## config.mk

```make
export PLATFORM = asap7
export DESIGN_NAME = instr_prefetch_unit
export DESIGN_NICKNAME = d
export VERILOG_FILES = /design/src/rtl/cpu_edu_pkg.sv /design/src/rtl/fetch_fifo.sv /design/src/rtl/instr_prefetch_unit.sv
export SDC_FILE = /design/constraint.sdc
export NUM_CORES = 1
export LEC_CHECK = 0
export BUFFER_PORTS_ARGS = -buffer_cell BUFx2_ASAP7_75t_R
export CORE_MARGIN = 1
export CORE_UTILIZATION = 45
export CORNER = TC
export CTS_CLUSTER_DIAMETER = 10
export CTS_CLUSTER_SIZE = 40
export DETAILED_ROUTE_END_ITERATION = 7
export PLACE_DENSITY_LB_ADDON = 0.2
export SLEW_MARGIN = 20
export SYNTH_ARGS = -nofsm -noshare
export SYNTH_HDL_FRONTEND = slang
export SYNTH_SLANG_ARGS = --single-unit
export TNS_END_PERCENT = 50
```

## constraint.sdc

```tcl
# times in ps, capacitances in fF
create_clock -name clk -period 540 [get_ports clk]
set_clock_uncertainty 15 [all_clocks]
set_input_delay 135 -clock clk [delete_from_list [all_inputs] [get_ports clk]]
set_output_delay 135 -clock clk [all_outputs]
set_load 2 [all_outputs]
```

## src/rtl/cpu_edu_pkg.sv

```systemverilog
// Shared fetch-path constants and the buffered fetch entry (instruction word plus its PC).
package cpu_edu_pkg;

    localparam int ADDR_W = 16;
    localparam int INSTR_W = 16;
    localparam logic [ADDR_W-1:0] RESET_PC = 16'h0000;

    typedef struct packed {
        logic [INSTR_W-1:0] instr;
        logic [ADDR_W-1:0]  pc;
    } fetch_entry_t;

endpackage

```

## src/rtl/fetch_fifo.sv

```systemverilog
// Synchronous FIFO of fetch entries: head visible the cycle after push, push/pop same cycle keeps count.
// Flush (and reset) empties it and wins over push; the caller must never push when full.
module fetch_fifo
    import cpu_edu_pkg::*;
#(
    parameter int DEPTH = 4
) (
    input  logic                       clk,
    input  logic                       rst,
    input  logic                       push,
    input  fetch_entry_t               din,
    input  logic                       pop,
    input  logic                       flush,
    output logic [$clog2(DEPTH+1)-1:0] count,
    output fetch_entry_t               head
);

    localparam int PW = $clog2(DEPTH);
    localparam int CW = $clog2(DEPTH+1);

    fetch_entry_t    mem [DEPTH];
    logic [PW-1:0]   rd_ptr;
    logic [PW-1:0]   wr_ptr;

    always_ff @(posedge clk) begin
        if (rst || flush) begin
            rd_ptr <= '0;
            wr_ptr <= '0;
            count  <= '0;
        end else begin
            if (push) begin
                mem[wr_ptr] <= din;
                wr_ptr      <= wr_ptr + PW'(1);
            end
            if (pop) begin
                rd_ptr <= rd_ptr + PW'(1);
            end
            case ({push, pop})
                2'b10:   count <= count + CW'(1);
                2'b01:   count <= count - CW'(1);
                default: count <= count;
            endcase
        end
    end

    assign head = mem[rd_ptr];

    // The fetch credit check upstream is what keeps this from ever firing.
    assert property (@(posedge clk) disable iff (rst || flush) !(push && count == CW'(DEPTH)));

endmodule

```

## src/rtl/instr_prefetch_unit.sv

```systemverilog
// Prefetch from a 1-cycle ROM into a small FIFO; first word valid 2 cycles after reset, 3 after redirect.
// Decode backpressure holds the head; fetch stops once buffered plus in-flight words fill the FIFO.
module instr_prefetch_unit
    import cpu_edu_pkg::*;
#(
    parameter int DEPTH = 4
) (
    input  logic               clk,
    input  logic               rst,
    output logic [ADDR_W-1:0]  rom_addr,
    input  logic [INSTR_W-1:0] rom_data,
    output logic [INSTR_W-1:0] instr,
    output logic [ADDR_W-1:0]  instr_pc,
    output logic               instr_valid,
    input  logic               instr_ready,
    input  logic               redirect,
    input  logic [ADDR_W-1:0]  redirect_pc
);

    localparam int CW = $clog2(DEPTH+1);
    localparam logic [CW:0] DEPTH_V = DEPTH[CW:0];

    logic [ADDR_W-1:0] fetch_pc;
    logic [ADDR_W-1:0] issue_pc_q;
    logic              issue_q;
    logic              issue;
    logic              push;
    logic              pop;
    logic [CW-1:0]     count;
    logic [CW:0]       in_use;
    fetch_entry_t      head;
    fetch_entry_t      din;

    // The in-flight ROM read already owns a slot, so it counts against the credit.
    assign in_use      = {1'b0, count} + {{CW{1'b0}}, issue_q};
    assign issue       = !redirect && (in_use < DEPTH_V);
    assign push        = issue_q && !redirect;
    assign instr_valid = (count != '0);
    assign pop         = instr_valid && instr_ready;
    assign din         = {rom_data, issue_pc_q};
    assign rom_addr    = fetch_pc;
    assign instr       = instr_valid ? head.instr : '0;
    assign instr_pc    = instr_valid ? head.pc : '0;

    always_ff @(posedge clk) begin
        if (rst) begin
            fetch_pc   <= RESET_PC;
            issue_q    <= 1'b0;
            issue_pc_q <= '0;
        end else if (redirect) begin
            fetch_pc <= redirect_pc;
            issue_q  <= 1'b0;
        end else if (issue) begin
            fetch_pc   <= fetch_pc + ADDR_W'(1);
            issue_q    <= 1'b1;
            issue_pc_q <= fetch_pc;
        end else begin
            issue_q <= 1'b0;
        end
    end

    fetch_fifo #(
        .DEPTH (DEPTH)
    ) u_fifo (
        .clk   (clk),
        .rst   (rst),
        .push  (push),
        .din   (din),
        .pop   (pop),
        .flush (redirect),
        .count (count),
        .head  (head)
    );

endmodule

```

Yosys cells after proc, flatten, opt, wreduce, memory -nomap -nowiden

Memories as Yosys holds them, arrays and structs flattened. A register that Yosys moved wholly into a read port is not among the register bits.
Index checks and enable logic that the tools add are counted.

Bits in registers: 40
RAM bits: 128
Input port bits: 36
Output and inout bits: 49
Word-level logic and storage cells: 38
Memories: 1

Memory list:

| name       | depth | width | read ports | clocked after Yosys merged registers in | wr ports | RTL line         | source |
|---|---|---|---|---|---|---|---|
| u_fifo.mem | 4     | 32    | 1          | 1                                       | 1        | fetch_fifo.sv:21 | `fetch_entry_t mem [DEPTH];` |

Add/sub/neg operators: 6
Magnitude comparators: 1
Equality and inequality tests: 2
Multiplexer cells: 11
Bitwise logic cells: 1
Reduce and logical (&&, ||, !) cells: 10

Operator list:

| operator                                                                     | count |
|---|---|
| 16-bit two-way mux                                                           | 4 |
| 16-bit by 1-bit adder with 16-bit output, second input constant              | 1 |
| 3-bit case mux with 2 select lines                                           | 1 |
| 2-bit by 1-bit adder with 2-bit output, second input constant                | 2 |
| 3-bit by 1-bit adder with 4-bit output                                       | 1 |
| 4-bit by 3-bit less-than comparator with 1-bit output, second input constant | 1 |
| 1-bit two-way mux                                                            | 4 |
| 2-bit two-way mux                                                            | 2 |
| 2-bit nonzero test                                                           | 2 |
| 3-bit by 1-bit adder with 3-bit output, second input constant                | 1 |
| 1-bit logical AND                                                            | 3 |
| 3-bit nonzero test                                                           | 1 |
| 3-bit by 1-bit subtractor with 3-bit output, second input constant           | 1 |
| 2-bit by 1-bit equality test with 1-bit output, second input constant        | 1 |
| 2-bit equality test, second input constant                                   | 1 |
| 2-bit AND reduction                                                          | 1 |
| 2-bit OR reduction                                                           | 1 |
| 1-bit logical NOT                                                            | 1 |
| 1-bit logical OR                                                             | 1 |
| 1-bit inverter                                                               | 1 |

Longest topological paths before layout

Depth in word-level cells: 5
Gate-level depth with buffers: 7
Depth with buffers taken out: 4

Cells and area by module

From an unflattened synthesis, not the netlist that was laid out.

Cells, all modules: 946
Area total of the unflattened synthesis: 118.637 um^2

Modules (own cells, without submodules):

| module              | instances | cells an instance | area each (um^2) | sequential area each (um^2) |
|---|---|---|---|---|
| fetch_fifo          | 1         | 706               | 90.177           | 39.949 |
| instr_prefetch_unit | 1         | 240               | 28.460           | 9.623 |

Worst setup path after synthesis

No wires, ideal clock.

Path kind: register to output
Start: register (tool-made name)
End: output instr[11]
Data arrival time: 194.7 ps
Required time: 390.0 ps
Setup slack: 195.3 ps
Cell stages (with the launch flop): 6
Path buffers: 2
Cell sequence: DFFHQNx1 > BUFx2 > BUFx2 > NAND2x1 > OA211x2 > OA21x2

RTL lines:

| what      | RTL line                  | source |
|---|---|---|
| to (decl) | instr_prefetch_unit.sv:12 | `output logic [INSTR_W-1:0] instr,` |

==> run summary <==
Share of cells above drive strength 1 - 0.4017
Crit path max fanout - 32
Most frequent cells in the layout - DFFHQNx1 (169), NAND2x1 (116), INVx1 (92), BUFx2 (87), OA211x2 (82)
Final wirelength - 2.189 mm
Final Hold Fails - 0
Synth Warn # - 1
1st-iter DRT viols - 182
Synth Flop Type - DFFHQNx1
Vias in the first global route - 6739
Die Wd - 18.15 µm
Final Instance Area - 127.6 µm²
Placed inst area - 122.6 µm²
Yosys cell types - 37
CTS tree - done
Endpoints failing setup - 0
Skew-Pair Late Insertion Delay - 86 ps
Top cell type's share of synthesized area - 0.4224
# clock sinks - 170
Crit path kind - reg2out
All-Layer GR Usage - 0.08113
Seq/Total Area, Yosys - 0.4224
Grt total ovfl - 0
Dpl hpwl - 1.433 mm
Placer Congestion - 0.5254
Largest net degree at the start of global routing - 89
Fin. max-slew vios - 0
Global-route wire length before repair - 3.426 mm
Run status - completed
Via density - 7.008
Initial Utilization - 0.4578
Seq cells post-synth - 170
Total power - 0.8974 mW
Hold_buf cts - 0
Crit start category - flip-flop
Core area - 256.3 µm²
Multi-input logic area - 57.91 µm²
Mapped Area - 117.4 µm²
Max_cap viols - 0
Maximum clock path buffer count - 2
# H-tree levels - 4
Maximum VDD drop - 2.509 mV
Num CTS Buffers - 17
FILL cells - 1340
Period utilization - 0.9541
Postcts setup bufs - 0
CTS clk-pin slew, worst paths - 16 ps
Post-route DRC - 0
Number of buffers added on ports - 84
Ports - 85
Mapped Cells - 905
# rows - 59
Req. time, crit path - 390 ps
Hold_ws - 39.29 ps
Nets - 992
# diodes - 0
Maximum clock rate - 1941 MHz
Area contributors post-synth - DFFHQNx1 (42%), NAND2x1 (8.6%), OA211x2 (8.2%)
Register Area - 49.60 µm²
Static Leak - 120.6 nW
Hold WC Path Type - reg2reg
Async SR Flop Fraction - 0
Pwr dens - 7035 nW/µm²
Rel. slew slack - 0.3008
Antenna-violating nets left - 0
Via count - 7597
Cell taking the most area after synthesis - DFFHQNx1
Actual slew at the worst max-slew pin - 223.7 ps
Die footprint - 329.4 µm²
Die span in y - 18.15 µm
Hold path cells - 1
Worst Setup End Kind - primary output
1st-pass router iterations - 3
Final critical delay including setup and external delays - 515.2 ps
RSZ-0062 raised after global routing - no
Crit path arrival time - 365 ps
Fin Setup TNS - 0 ps
Clk root buf - BUFx4
Leading cell type in the layout, fill and taps excluded - DFFHQNx1
Layout area overhead - 8.710%
Routed length per instance - 2.019 µm
Worst r2r path cells - 5
Syn_area_per_cell - 0.1297 µm²
Syn Nets - 941
Final core occ - 0.4977
Post-cts sizing count - 0
critical path: stages, from the launching register on:
cell,delay (ps)
DFFHQNx1,56
INVx1,84
OA211x2,87
OA21x2,26
BUFx2,22
logic make-up after synthesis:
family                    Yosys count  share of synthesized area
AOI/OAI and AO/OA                 273                     0.2493
DFF                               170                     0.4224
and+or+nand+nor                   293                     0.2290
xor gates and xnor gates           11                    0.01516
buffers and inverters             158                    0.08411
final timing paths:
kind	startpoint	endpoint	slack, ps
hold reg to reg	u_fifo.mem[1][1]	u_fifo.mem[1][1]	39
setup / recovery	flip-flop	instr_pc[12]	25
setup reg to reg	issue_q	u_fifo.mem[2][18]	204
hold / removal	u_fifo.mem[1][1]	u_fifo.mem[1][1]	39
flip-flops by register name, summed over array words and instances (netlist names), named ones only:
signal	flops
u_fifo.rd_ptr	2
u_fifo.mem	128
issue_q	1
rom_addr	16
issue_pc_q	16
u_fifo.wr_ptr	2
u_fifo.count	3
through the flow:
step	setup slack, ps	instances
2_1_floorplan	195.3	905
3_3_place_gp	117.5	1055
3_5_place_dp	118.7	1055
4_1_cts	23.89	1084
5_1_grt	12.03	1084
6_report	24.77	1084
power breakdown:
part           switching (mW)  total [mW]  leakage (nW)  internal (mW)
Clock                   0.135       0.314          7.25          0.179
Combinational          0.0478       0.121          75.0         0.0734
Sequential             0.0338       0.462          38.4          0.429
cell usage after synthesis, types with 6 or more instances:
master and n:
INVx1 92, BUFx2 37, NAND2x1 116, BUFx3 17
AND2x2 75, NOR2x1 40, AOI21x1 39, OA21x2 71
DFFHQNx1 170, AO21x1 69, AND5x1 6, BUFx6f 9
XNOR2x2 9, AND3x1 13, OR3x1 9, OA211x2 82
cell type report:
class,count,share of cell area
multi-input combinational,577,0.4539
sequential,170,0.3888
timing repair buffer,98,0.05943
clock buffer,25,0.03657
inverter,92,0.03154
tap,118,0.02697
clock inverter,4,0.002743
per-layer routing:
| layer | wire (µm) | up-vias | global-route usage |
|---|---|---|---|
| M5 | 50 | 0 | 0.01960 |
| M1 | - | 3118 | - |
| M2 | 1006 | 4088 | 0.2061 |
| M7 | 0 | - | 0 |
| M4 | 135 | 66 | 0.02148 |
| M3 | 997 | 325 | 0.1510 |
| M6 | 0 | 0 | 0 |
Power figures use the tool's default switching activity.
